## src/rtl/param_code_lock.sv

```systemverilog
// Keypad code lock: collects CODE_LEN digits, judges the whole sequence, drives unlock/lockout/alarm.
// Latency: outputs decode registered state; result visible from the edge that samples the last digit.
// Backpressure: none; buttons are ignored while in lockout, alarm or (except relock/program) open.
// Optional in-field reprogramming is enabled by defining PARAM_CODE_LOCK_PROG_EN.
module param_code_lock #(
  parameter int DIGIT_W     = 4,
  parameter int CODE_LEN    = 4,
  parameter int MAX_FAILS   = 3,
  parameter int LOCKOUT_CYC = 1000,
  parameter int OPEN_CYC    = 500,
  parameter logic [CODE_LEN*DIGIT_W-1:0] DEFAULT_CODE = 16'h1234
) (
  input  logic                             clk,
  input  logic                             rst_n,
  input  logic [DIGIT_W-1:0]               entry,
  input  logic                             enter_btn,
  input  logic                             clear_btn,
  input  logic                             lock_btn,
  input  logic                             prog_btn,
  output logic                             unlock,
  output logic                             lockout,
  output logic                             alarm,
  output logic [$clog2(CODE_LEN+1)-1:0]    digit_cnt,
  output logic [$clog2(MAX_FAILS+1)-1:0]   fail_cnt
);

  localparam int CODE_W  = CODE_LEN * DIGIT_W;
  localparam int CNT_W   = $clog2(CODE_LEN + 1);
  localparam int FAIL_W  = $clog2(MAX_FAILS + 1);
  localparam int TMR_MAX = (LOCKOUT_CYC > OPEN_CYC) ? LOCKOUT_CYC : OPEN_CYC;
  localparam int TMR_W   = $clog2(TMR_MAX + 1);

`ifdef PARAM_CODE_LOCK_PROG_EN
  typedef enum logic [2:0] {ENTRY, OPEN, LOCKOUT, ALARM, PROG} state_t;
`else
  typedef enum logic [2:0] {ENTRY, OPEN, LOCKOUT, ALARM} state_t;
`endif

  state_t              state_q, state_d;
  logic [CNT_W-1:0]    digit_cnt_q, digit_cnt_d;
  logic [FAIL_W-1:0]   fail_cnt_q, fail_cnt_d;
  logic                mismatch_q, mismatch_d;
  logic [TMR_W-1:0]    timer_q, timer_d;
  logic [CODE_W-1:0]   code_w;
  logic [DIGIT_W-1:0]  code_digit;
  logic                last_digit;
  logic                mism_now;
  logic [FAIL_W-1:0]   fail_inc;

`ifdef PARAM_CODE_LOCK_PROG_EN
  logic [CODE_W-1:0]   code_q, code_d;
  logic [CODE_W-1:0]   shadow_q, shadow_d;
  logic [CODE_W-1:0]   shadow_shift;
  assign code_w       = code_q;
  // New digit enters at the bottom so the first-entered digit ends up most significant.
  assign shadow_shift = (shadow_q << DIGIT_W) | CODE_W'(entry);
`else
  logic                unused_prog;
  assign code_w      = DEFAULT_CODE;
  assign unused_prog = prog_btn;
`endif

  // Digit of the stored code expected at the current position (position 0 is the MSB digit).
  assign code_digit = DIGIT_W'(code_w >> (DIGIT_W * (CODE_LEN - 1 - int'(digit_cnt_q))));
  assign last_digit = (digit_cnt_q == CNT_W'(CODE_LEN - 1));
  assign mism_now   = mismatch_q | (entry != code_digit);
  assign fail_inc   = fail_cnt_q + FAIL_W'(1);

  // State and datapath registers with synchronous active-low reset.
  always_ff @(posedge clk) begin
    if (!rst_n) begin
      state_q     <= ENTRY;
      digit_cnt_q <= '0;
      fail_cnt_q  <= '0;
      mismatch_q  <= 1'b0;
      timer_q     <= '0;
`ifdef PARAM_CODE_LOCK_PROG_EN
      code_q      <= DEFAULT_CODE;
      shadow_q    <= '0;
`endif
    end else begin
      state_q     <= state_d;
      digit_cnt_q <= digit_cnt_d;
      fail_cnt_q  <= fail_cnt_d;
      mismatch_q  <= mismatch_d;
      timer_q     <= timer_d;
`ifdef PARAM_CODE_LOCK_PROG_EN
      code_q      <= code_d;
      shadow_q    <= shadow_d;
`endif
    end
  end

  // Next-state logic: sequence judging, timers, failure counting and reprogramming.
  always_comb begin
    state_d     = state_q;
    digit_cnt_d = digit_cnt_q;
    fail_cnt_d  = fail_cnt_q;
    mismatch_d  = mismatch_q;
    timer_d     = timer_q;
`ifdef PARAM_CODE_LOCK_PROG_EN
    code_d      = code_q;
    shadow_d    = shadow_q;
`endif
    case (state_q)
      ENTRY: begin
        if (clear_btn) begin
          // Abort discards any same-cycle digit and counts no failure.
          digit_cnt_d = '0;
          mismatch_d  = 1'b0;
        end else if (enter_btn) begin
          if (last_digit) begin
            digit_cnt_d = '0;
            mismatch_d  = 1'b0;
            timer_d     = '0;
            if (!mism_now) begin
              state_d    = OPEN;
              fail_cnt_d = '0;
            end else if (fail_inc == FAIL_W'(MAX_FAILS)) begin
              state_d    = ALARM;
              fail_cnt_d = fail_inc;
            end else begin
              state_d    = LOCKOUT;
              fail_cnt_d = fail_inc;
            end
          end else begin
            digit_cnt_d = digit_cnt_q + CNT_W'(1);
            mismatch_d  = mism_now;
          end
        end
      end
      LOCKOUT: begin
        if (timer_q == TMR_W'(LOCKOUT_CYC - 1)) begin
          state_d = ENTRY;
          timer_d = '0;
        end else begin
          timer_d = timer_q + TMR_W'(1);
        end
      end
      OPEN: begin
        // Relock (button or timeout) takes priority over a programming request.
        if (lock_btn || (timer_q == TMR_W'(OPEN_CYC - 1))) begin
          state_d = ENTRY;
          timer_d = '0;
`ifdef PARAM_CODE_LOCK_PROG_EN
        end else if (prog_btn) begin
          state_d     = PROG;
          timer_d     = '0;
          digit_cnt_d = '0;
          shadow_d    = '0;
`endif
        end else begin
          timer_d = timer_q + TMR_W'(1);
        end
      end
`ifdef PARAM_CODE_LOCK_PROG_EN
      PROG: begin
        if (clear_btn) begin
          state_d     = ENTRY;
          digit_cnt_d = '0;
        end else if (enter_btn) begin
          if (last_digit) begin
            code_d      = shadow_shift;
            state_d     = ENTRY;
            digit_cnt_d = '0;
          end else begin
            shadow_d    = shadow_shift;
            digit_cnt_d = digit_cnt_q + CNT_W'(1);
          end
        end
      end
`endif
      ALARM: begin
        state_d = ALARM;
      end
      default: begin
        state_d = ENTRY;
      end
    endcase
  end

  assign unlock    = (state_q == OPEN);
  assign lockout   = (state_q == LOCKOUT);
  assign alarm     = (state_q == ALARM);
  assign digit_cnt = digit_cnt_q;
  assign fail_cnt  = fail_cnt_q;

endmodule

```

## config.mk

```make
export PLATFORM = ihp-sg13g2
export DESIGN_NAME = param_code_lock
export DESIGN_NICKNAME = d
export VERILOG_FILES = /design/src/rtl/param_code_lock.sv
export SDC_FILE = /design/constraint.sdc
export NUM_CORES = 1
export LEC_CHECK = 0
export BUFFER_PORTS_ARGS = -buffer_cell sg13g2_buf_2
export CORE_AREA = 20 20 83 86
export CTS_CLUSTER_DIAMETER = 30
export DETAILED_ROUTE_END_ITERATION = 8
export DIE_AREA = 0 0 103 106
export HOLD_SLACK_MARGIN = 0.15
export PLACE_DENSITY_LB_ADDON = 0.15
export SLEW_MARGIN = 30
export SYNTH_ARGS = -nofsm -noshare
export SYNTH_HDL_FRONTEND = slang
export SYNTH_SLANG_ARGS = --single-unit
```

## constraint.sdc

```tcl
create_clock -name clk -period 1.2 [get_ports clk]
set_clock_uncertainty 0.05 [all_clocks]
set_input_delay 0.12 -clock clk [delete_from_list [all_inputs] [get_ports clk]]
set_output_delay 0.12 -clock clk [all_outputs]
set_load 0.02 [all_outputs]
```

# [After elaboration in Yosys (flattened, before gate mapping)]
# Index checks and enable logic that the tools add are counted.
# Widths: inputs -> output; s select.
[totals] ff_bits=19 output_inout_bits=8
[classes] n_bitwise=2 n_eq_ne=13 muxes=21 reduce_logical=8 shifts=1 addsub=4
[ops] cell="$mux 10" count=5
[ops] cell="$shr 13x32->4 const A" count=1
[ops] cell="$pmux 10 s3" count=1
[ops] cell="$mux 3" count=8
[ops] cell="$pmux 3 s4" count=1
[ops] cell="$add 10x1->10 const B" count=1
[ops] cell="$eq 10x10->1 const B" count=1
[ops] cell="$eq 10x9->1 const B" count=1
[ops] cell="$eq 3x2->1 const B" count=3
[ops] cell="$reduce_and 4->1" count=2
[ops] cell="$ne 2x2->1 const B" count=3
[ops] cell="$reduce_and 5->1" count=1
[ops] cell="$mux 1" count=4
[ops] cell="$mux 2" count=2
[ops] cell="$ne 2x1->1 const B" count=2
[ops] cell="$ne 4x4->1" count=1
[ops] cell="$sub 2x3->4 const A" count=1
[ops] cell="$add 3x1->3 const B" count=1
[ops] cell="$eq 3x1->1 const B" count=1
[ops] cell="$logic_not 3->1" count=1
[ops] cell="$reduce_bool 3->1" count=1
[ops] cell="$add 2x1->2 const B" count=1
[ops] cell="$eq 2x2->1 const B" count=1
[ops] cell="$reduce_and 2->1" count=1
[ops] cell="other kinds (4)" count=4

# [Logic depth before layout (Yosys ltp)]
# Gate-level depths: netlist of run 1.
[depth] depth_word=9 ltp_mapped=7 depth_no_buf=5

# [Worst setup path before layout of run 1]
# No wires, ideal clock.
[synth_timing] kind="reg-to-reg" start="register state_q[0]" end="register timer_q[7]" stages_incl_launch_ff=6 setup_ns=0.120 required_time_ns=1.030 n_path_buf=0 t_arrival_ns=0.964 setup_slack_ns=0.066 path_cell_list="dfrbpq_1 -> nor2b_1 -> and2_1 -> a22oi_1 -> or4_1 -> nand3_1"
[synth_via] elab_chain_len=3 word_cells_on_any_way=9
[synth_rtl] item="from (decl)" line_no="39" rtl="state_t state_q, state_d;"
[synth_rtl] item="from (signal assigned)" line_no="82" rtl="state_q <= state_d;"
[synth_rtl] item="$eq 3x1->1 (*)"
[synth_rtl] item="via unlock" line_no="20" rtl="output logic unlock,"
[synth_rtl] item="$reduce_bool 3->1 (no source line)"
[synth_rtl] item="$reduce_and 4->1 (no source line)"
[synth_rtl] item="to (signal assigned)" line_no="86" rtl="timer_q <= timer_d;"
[synth_rtl] item="to (decl)" line_no="43" rtl="logic [TMR_W-1:0] timer_q, timer_d;"
# Mark *: on every way through the listed nets, which the timed path passes. The rest lies on a longest branch.
# A chain may end at the register's enable or synchronous reset.

# [Worst setup path after layout of run 1]
[layout_timing] start="register timer_q[5]" end="register timer_q[9]"
[layout_via] elab_chain_len=4 word_cells_on_any_way=7
[layout_rtl] item="branches (longest 3 deep; another with $add 10x1->10)"
[layout_rtl] item="$pmux 10 s3 (*)" line_no="105" rtl="case (state_q)"
# Every way passes the cells marked *.

==> results.cfg, run 1 <==
[synth]
yosys-top-cells-area = dfrbpq_1, o21ai_1, a21oi_1, nand2_1, a21o_1
syn-cell-area_mm2 = 0.00215
ys_top_cells_by_count = dfrbpq_1, nand2_1, o21ai_1, a21oi_1, nor2_1
synth_warnings = 1
synth-seq-cells = 18
synth_ff_type = dfrbpq_1
yosys.cell_types.count = 27
yosys.area.top_type = dfrbpq_1
syn_avg_cell_area_um2 = 13.9
yosysSeqAreaShare = 0.410
synthMostInstantiatedCell = dfrbpq_1
syn_inst = 155
synth_top_area_frac = 0.410

[clocking]
cts-buffers-inserted = 5
clock_path_buffers = 2
worstSkewPairLatency_ns = 0.19
tritoncts = done
clk_pin_slew_ns = 0.06
htree_num_levels = 2
cts-root-buf = buf_2
cts_num_sinks = 18

[critical_path]
crit_family = simple AND/OR/NAND/NOR gates
crit_chain = buf_2 -> and4_1 -> nand3_1 -> or3_1 -> a21o_1 -> a21oi_1
cp-end-kind = flop
crit_path_top_delay_cell = dfrbpq_1
worstSetupStartpointType = flop
criticalPathCategory = reg -> reg
critPathMaxStageDelay_ns = 0.19
crit_fanout = 4
required_ns = 1.22
crit_arrival_ns = 1.17
cp_num_buf_inv = 1

[grt]
grt_use_total = 0.0567
grt_overflow = 0
grt_pass1_wl_um = 6880
grt_max_degree = 9
grt_pass1_vias = 1209
antenna_found_initial = 0

[final_layout]
instances_no_fill = 220
syn2layout_area_growth_pct = 25.4
n_antenna_cell = 0
final_util = 0.714
drive_gt1_frac = 0.145
nets = 230

[drt]
vias = 1283
avgViaCountPerCell = 5.83
drt_wl_total_um = 4260
drtAntennaViolNets = 0
drcViolationCount = 0
routedWlPerCell_um = 19.3
first_iter_violations = 67
dr.pass1.iters = 4

[run_status]
status = finished, final reports clean

[worst_hold_path]
hold_path_class = in -> reg

[sta]
setup_viol = 0
finalCritPeriodShare = 0.963
drv_fanout = 0
relSlewSlack = 0.925
rsz0062_at_grt = true
fin_crit_ns = 1.16
slew_viol_final = 0
max_freq_mhz = 865
worst_slew_pin_slew_ns = 0.188
hold_viol_final = 0

[floorplanning]
nWellTaps = 0
die_x_um = 103
row_count = 16
fp.dieH_um = 106
dieArea_mm2 = 0.0109
ioPinCount = 18
start_util = 0.570
core_mm2 = 0.00377

[power]
finalPower_mw = 1.10
peakVddDrop_mv = 3.52
p_leak_nw = 75.6
p_per_area_mw_per_mm2 = 409

[place]
dp_hpwl_um = 3180
dp.cells = 207
place_congestion = 0.502
port_buffers = 16

[job]
maxCapViolCount = 0
-- per-stage QoR --
stage                     worst slack, ns  setup TNS [ns]  cell area [um^2]  hold slack (ns)
after global routing              -0.0498          -0.230              2700            0.165
after floorplan                    0.0662               0              2270            0.202
final                              0.0439               0              2700            0.164
after CTS                         0.00371               0              2660            0.161
after global placement             0.0370               0              2550            0.238
after detailed placement           0.0263               0              2550            0.240
-- worst min-delay path, cell delays in order --
cell and delay (ns):
buf_2 0.05, inv_1 0.03, a21oi_1 0.06, nor3_1 0.04
a21o_1 0.07
-- final timing paths --
check / startpoint / to / slack [ns] / depth (start not counted)
min reg2reg: mismatch_q / mismatch_q / 0.25 / 2
max: timer_q[5] / timer_q[9] / 0.04 / 6
max reg2reg: timer_q[5] / timer_q[9] / 0.04 / 6
min: lock_btn / state_q[0] / 0.16 / 5
-- where the power goes --
part	internal [mW]	switching, mW	total, mW
combinational	0.0269	0.0382	0.0651
sequential	0.811	0.00307	0.814
clock	0.0878	0.135	0.223
-- layer usage --
layer / share of wire / wire length (um) / GRT usage
Metal4: 0.030 / 129 / 0
Metal2: 0.55 / 2330 / 0.154
Metal3: 0.42 / 1780 / 0.0839
Metal5: 0.0038 / 16 / 0
-- cells in the final DEF (no fill, tap or decap), types with 2 or more instances in the layout --
master	Yosys	routed
a21o_1	9	8
a21oi_1	14	14
a22oi_1	3	3
and2_1	6	5
and3_1	2	2
buf_1	2	22
buf_2	2	25
dfrbpq_1	18	15
dfrbpq_2	0	3
dlygate4sd3_1	0	3
inv_1	9	11
nand2_1	16	16
nand2b_1	6	6
nand3_1	9	9
nand3b_1	5	5
nand4_1	3	3
nor2_1	12	12
nor2b_1	4	4
nor3_1	4	4
o21ai_1	16	16
or2_1	3	3
or2_2	2	2
or3_1	2	2
or4_1	3	3
tiehi	1	18
-- area by class of cell --
| type | count | area, um^2 |
|---|---|---|
| Sequential cell | 18 | 887 |
| Inverter | 9 | 49.0 |
| Fill cell | 204 | 1080 |
| Multi-Input combinational cell | 123 | 1180 |
| Timing Repair Buffer | 45 | 390 |
| Clock buffer | 5 | 45.4 |
| Tie cell | 18 | 131 |
| Clock inverter | 2 | 10.9 |
-- kinds of logic after synthesis --
logic type      share of synthesized area
flops                               0.410
compound gates                      0.202
xor+xnor                          0.00675
simple gates                        0.340
buf+inv                            0.0380
other cells                       0.00338
-- repair_timing --
action                     CTS  global route
resized for setup            0             8
hold buffers                 3             0
setup endpoints to repair    2            15
pin swaps                    1             7
setup buffers                0             3
hold endpoints to repair     5             0
-- sequential cells by signal, summed over array words and instances (netlist names) --
register,count
timer_q,10
digit_cnt,3
fail_cnt,2
state_q,2
mismatch_q,1
Note: power is estimated with default switching activity, not from simulation.
==> run 2: changes to the inputs <==
Settings changed: CORE_AREA 20 20 83 86 to 18 18 81 84, DIE_AREA 0 0 103 106 to 0 0 99 102, RECOVER_POWER set to 50.
==> run 2 against run 1 <==
Effect of this change:
- combinational power up 12%
- global-route usage is 0.45 points higher
- maximum frequency about the same
- highest routed layer is now Metal4
- clock-buffer cell count unchanged
==> results.cfg, run 2 (synthesized netlist as in run 1, its figures left out) <==
[run_status]
status = finished, final reports clean

[grt]
grt_pass1_vias = 1175
antenna_found_initial = 0
grt_max_degree = 9
grt_overflow = 0
grt_use_total = 0.0612
grt_pass1_wl_um = 6800

[final_layout]
largest_register_ffs = 10
nFillCells = 227
final_cell_mix = buf_1, buf_2, tiehi
ff_latch_area_um2 = 889
instances_no_fill = 222
regMostFlops = timer_q
nets = 232
syn2layout_area_growth_pct = 27.7
multi_input_area_mm2 = 0.00120
mostFrequentLayoutCell = buf_1
drive_gt1_frac = 0.149
n_antenna_cell = 0

[clocking]
clk_pin_slew_ns = 0.05
worstSkewPairLatency_ns = 0.19
cts-buffers-inserted = 5
tritoncts = done
cts-root-buf = buf_2
clock_path_buffers = 2
cts_num_sinks = 18
htree_num_levels = 2

[worst_hold_path]
hold_path_class = in -> reg
hold_path.startpoint = clear_btn
min_delay_path_depth = 4

[floorplanning]
die_x_um = 99
row_count = 17
nWellTaps = 0
ioPinCount = 18
fp.dieH_um = 102
start_util = 0.536
dieArea_mm2 = 0.0101
core_mm2 = 0.00401

[sta]
setup_viol = 0
hold_viol_final = 0
drv_fanout = 0
finalCritPeriodShare = 0.964
relSlewSlack = 0.934
fin_crit_ns = 1.16
slew_viol_final = 0
max_freq_mhz = 865
worst_slew_pin_slew_ns = 0.166

[drt]
avgViaCountPerCell = 5.62
routedWlPerCell_um = 18.6
first_iter_violations = 98
drt_wl_total_um = 4130
vias = 1248
drtAntennaViolNets = 0
drcViolationCount = 0
dr.pass1.iters = 4

[place]
port_buffers = 16
dp_hpwl_um = 3130
place_congestion = 0.436
dp.cells = 205

[power]
finalPower_mw = 1.11
comb_power_share = 0.066
p_per_area_mw_per_mm2 = 404
sw_frac_of_total = 0.159
switchingPower_mw = 0.176
peakVddDrop_mv = 4.51
internal_power_mw = 0.932
p_clk_frac = 0.200
p_leak_nw = 87.2
seqPwrFrac = 0.734

[critical_path]
reg2regPathDepth = 7
crit_fanout = 5
startpoint = state_q[0]
reg2reg_from = state_q[0]
cp-end-kind = flop
crit_arrival_ns = 1.18
worstSetupStartpointType = flop
required_ns = 1.22
criticalPathCategory = reg -> reg

[job]
maxCapViolCount = 0
==> run 2: routing by layer <==
metal   GRT usage  part of all wire  wire length [um]
Metal2      0.171              0.57              2340
Metal3     0.0829              0.37              1510
Metal4          0             0.066               273
Metal5          0                 0                 0
==> run 2: final timing paths <==
| check | end | slack (ns) |
|---|---|---|
| hold reg to reg | mismatch_q | 0.26 |
| setup reg to reg | fail_cnt[1] | 0.04 |
| setup / recovery | fail_cnt[1] | 0.04 |
| hold / removal | mismatch_q | 0.20 |
==> run 2: area by class of cell <==
class / instances / area share
Multi-Input combinational cell: 123 / 0.436
Sequential cell: 18 / 0.324
Clock inverter: 2 / 0.00397
Clock buffer: 5 / 0.0165
Inverter: 9 / 0.0178
Tie cell: 18 / 0.0476
Timing Repair Buffer: 47 / 0.155
==> run 2: timing repair <==
item	4_1_cts	5_1_grt
hold buffers	4	0
setup buffers	0	6
gates resized for setup	0	13
hold endpoints to repair	5	0
endpoints found under the setup margin	0	11
==> run 2: critical path: stages (launching register included) <==
cell and delay (ns):
dfrbpq_1 0.22, buf_1 0.10, nor3_2 0.14, nand3_1 0.15, buf_4 0.12, or2_1 0.11, o21ai_1 0.09, a21oi_1 0.07
==> run 2: power groups by stage <==
stage               registers, mW  clock network [mW]  logic [mW]
floorplan                   0.827                   0      0.0351
global placement            0.826                   0      0.0574
detailed placement          0.826                   0      0.0587
CTS                         0.812               0.231      0.0669
global route                0.811               0.262      0.0802
finish                      0.813               0.222      0.0728
==> run 2: per-stage QoR <==
| stage | worst slack, ns | setup TNS [ns] | hold slack (ns) | instance area, um^2 | utilization |
|---|---|---|---|---|---|
| final | 0.0436 | 0 | 0.198 | 2750 | 0.685 |
| after global routing | -0.0136 | -0.0136 | 0.191 | 2750 | 0.685 |
| after CTS | 0.0123 | 0 | 0.174 | 2670 | 0.665 |
| after detailed placement | 0.0326 | 0 | 0.247 | 2540 | 0.634 |
| after global placement | 0.0805 | 0 | 0.234 | 2540 | 0.634 |
| after floorplan | 0.0662 | 0 | 0.202 | 2270 | - |
==> run 3: changes to the inputs <==
Settings changed: ABC_AREA set to 1.
==> run 3 against run 2 <==
Effect of this change:
- cell count is 16% lower
- clock-buffer cell count unchanged
- area after synthesis is 10% lower
- design area down 15%
- sequential cell count unchanged
- global-route usage is 1.3 points lower
- via count is 27% lower
- die area is the same
- sequential power rose by 16%
- critical path type is now in -> reg
==> results.cfg, run 3 <==
[synth]
synth_top_area_frac = 0.458
synth_warnings = 1
syn-cell-area_mm2 = 0.00193
yosys.cell_types.count = 21
yosys.area.top_type = dfrbpq_1
synth_ff_type = dfrbpq_1
yosysSeqAreaShare = 0.458
yosys-top-cells-area = dfrbpq_1, nor2_1, nand2_1, a21oi_1, inv_1
synthMostInstantiatedCell = nor2_1
synth-seq-cells = 18
syn_avg_cell_area_um2 = 13.7
ys_top_cells_by_count = nor2_1, nand2_1, dfrbpq_1, inv_1, a21oi_1
syn_inst = 141

[floorplanning]
core_mm2 = 0.00401
start_util = 0.480
fp.dieH_um = 102
dieArea_mm2 = 0.0101
nWellTaps = 0
ioPinCount = 18
row_count = 17
die_x_um = 99

[critical_path]
crit_arrival_ns = 1.16
crit_path_top_delay_cell = dlygate4sd3_1
rr_endpoint = timer_q[9]
crit_fanout = 4
required_ns = 1.22
reg2reg_from = digit_cnt[2]
cp-end-kind = flop
critPathMaxStageDelay_ns = 0.37
crit_chain = dlygate4sd3_1 -> buf_2 -> nor2b_2 -> nand2_2 -> nand2_2 -> nand2_2 -> nor2_2 -> nand2_2 -> xor2_1 -> nor2_2
reg2regPathDepth = 9
cpMostUsedCell = nand2_2
worstSetupStartpointType = primary input
criticalPathCategory = in -> reg
startpoint = clear_btn
r2r_slack_ns = 0.07

[drt]
drcViolationCount = 0
drtAntennaViolNets = 0
dr.pass1.iters = 4
routedWlPerCell_um = 17.1
first_iter_violations = 38
drt_wl_total_um = 3200
avgViaCountPerCell = 4.89
vias = 914

[worst_hold_path]
hold_path_class = in -> reg
holdPathEnd = mismatch_q
hold_path.startpoint = enter_btn
min_delay_path_depth = 4

[power]
p_leak_nw = 108
p_per_area_mw_per_mm2 = 689
peakVddDrop_mv = 12.5

[place]
dp_hpwl_um = 2500
dpl_cell_area_mm2 = 0.00221
port_buffers = 16
place_congestion = 0.468

[sta]
max_freq_mhz = 879
finalSetupTns_ns = 0
slew_viol_final = 0
whs_ns = 0.189
setup_viol = 0
fin_crit_ns = 1.14
worst_slew_pin_slew_ns = 0.185
hold_viol_final = 0
drv_fanout = 0
relSlewSlack = 0.926
finalCritPeriodShare = 0.948

[clocking]
clock_path_buffers = 2
tritoncts = done
cts_num_sinks = 18
cts-root-buf = buf_2
clk_pin_slew_ns = 0.06
worstSkewPairLatency_ns = 0.19
cts-buffers-inserted = 5
htree_num_levels = 2

[final_layout]
drive_gt1_frac = 0.198
syn2layout_area_growth_pct = 21.3
regMostFlops = timer_q
nets = 197
final_util = 0.582
final_cell_mix = nor2_1, nand2_1, tiehi
n_antenna_cell = 0
mostFrequentLayoutCell = nor2_1
final_cell_area_mm2 = 0.00234
largest_register_ffs = 10

[grt]
grt_overflow = 0
grt_pass1_wl_um = 5260
antenna_found_initial = 0
grt_use_total = 0.0480
grt_pass1_vias = 950
grt_max_degree = 9

[job]
maxCapViolCount = 0

[run_status]
status = finished, final reports clean
==> run 3: routing by layer <==
layer   wire length (um)  global-route usage
Metal3              1240              0.0732
Metal4                52                   0
Metal5                 0                   0
Metal2              1900               0.124
==> run 3: timing repair <==
item / CTS / global route
setup buffers: 0 / 2
hold buffers: 2 / 0
gates resized for setup: 0 / 10
endpoints found under the setup margin: 0 / 10
hold endpoints to repair: 5 / 0
==> run 3: layout make-up <==
class / instances / area, um^2
clock buffers: 5 / 45.4
clock inverters: 2 / 10.9
inverters: 15 / 87.1
tie cells: 18 / 131
multi-input cells: 107 / 980
repair buffers: 22 / 198
flip-flops and latches: 18 / 884
fillers: 256 / 1670
==> run 3: stage by stage <==
step                std cells  setup WS [ns]  power [mW]
finish                    187         0.0630        1.61
global route              187        -0.0148        1.72
CTS                       185        0.00748        1.59
detailed placement        176         0.0673        1.37
global placement          176          0.110        1.35
floorplan                 158          0.101        1.24
==> run 3: how the worst max path moves through the flow <==
stage,to,slack [ns],depth (start not counted)
detailed placement,state_q[1],0.07,7
floorplan,timer_q[9],0.10,9
global route,state_q[1],-0.01,7
finish,timer_q[9],0.06,10
global placement,state_q[0],0.11,7
CTS,state_q[1],0.007,8
==> run 3: worst max-delay path: cells and delay by family <==
family | cells | cell delay [ns]
XOR/XNOR | 1 | 0.11
buffers and inverters | 2 | 0.47
AND/OR/NAND/NOR | 7 | 0.47
==> run 3: power by group <==
part / total, mW / internal [mW] / switching [mW]
logic: 0.442 / 0.165 / 0.277
registers: 0.945 / 0.900 / 0.0447
clock network: 0.223 / 0.0879 / 0.135
==> run 3: cell families (layout without fill, tap and decap cells) <==
logic type / Yosys count / after routing / share of synthesized area
AOI/OAI and AO/OA: 19 / 19 / 0.0905
xor gates and xnor gates: 6 / 6 / 0.0452
buffers and inverters: 15 / 44 / 0.0452
DFF: 18 / 18 / 0.458
other: 1 / 18 / 0.00377
and+or+nand+nor: 82 / 82 / 0.357
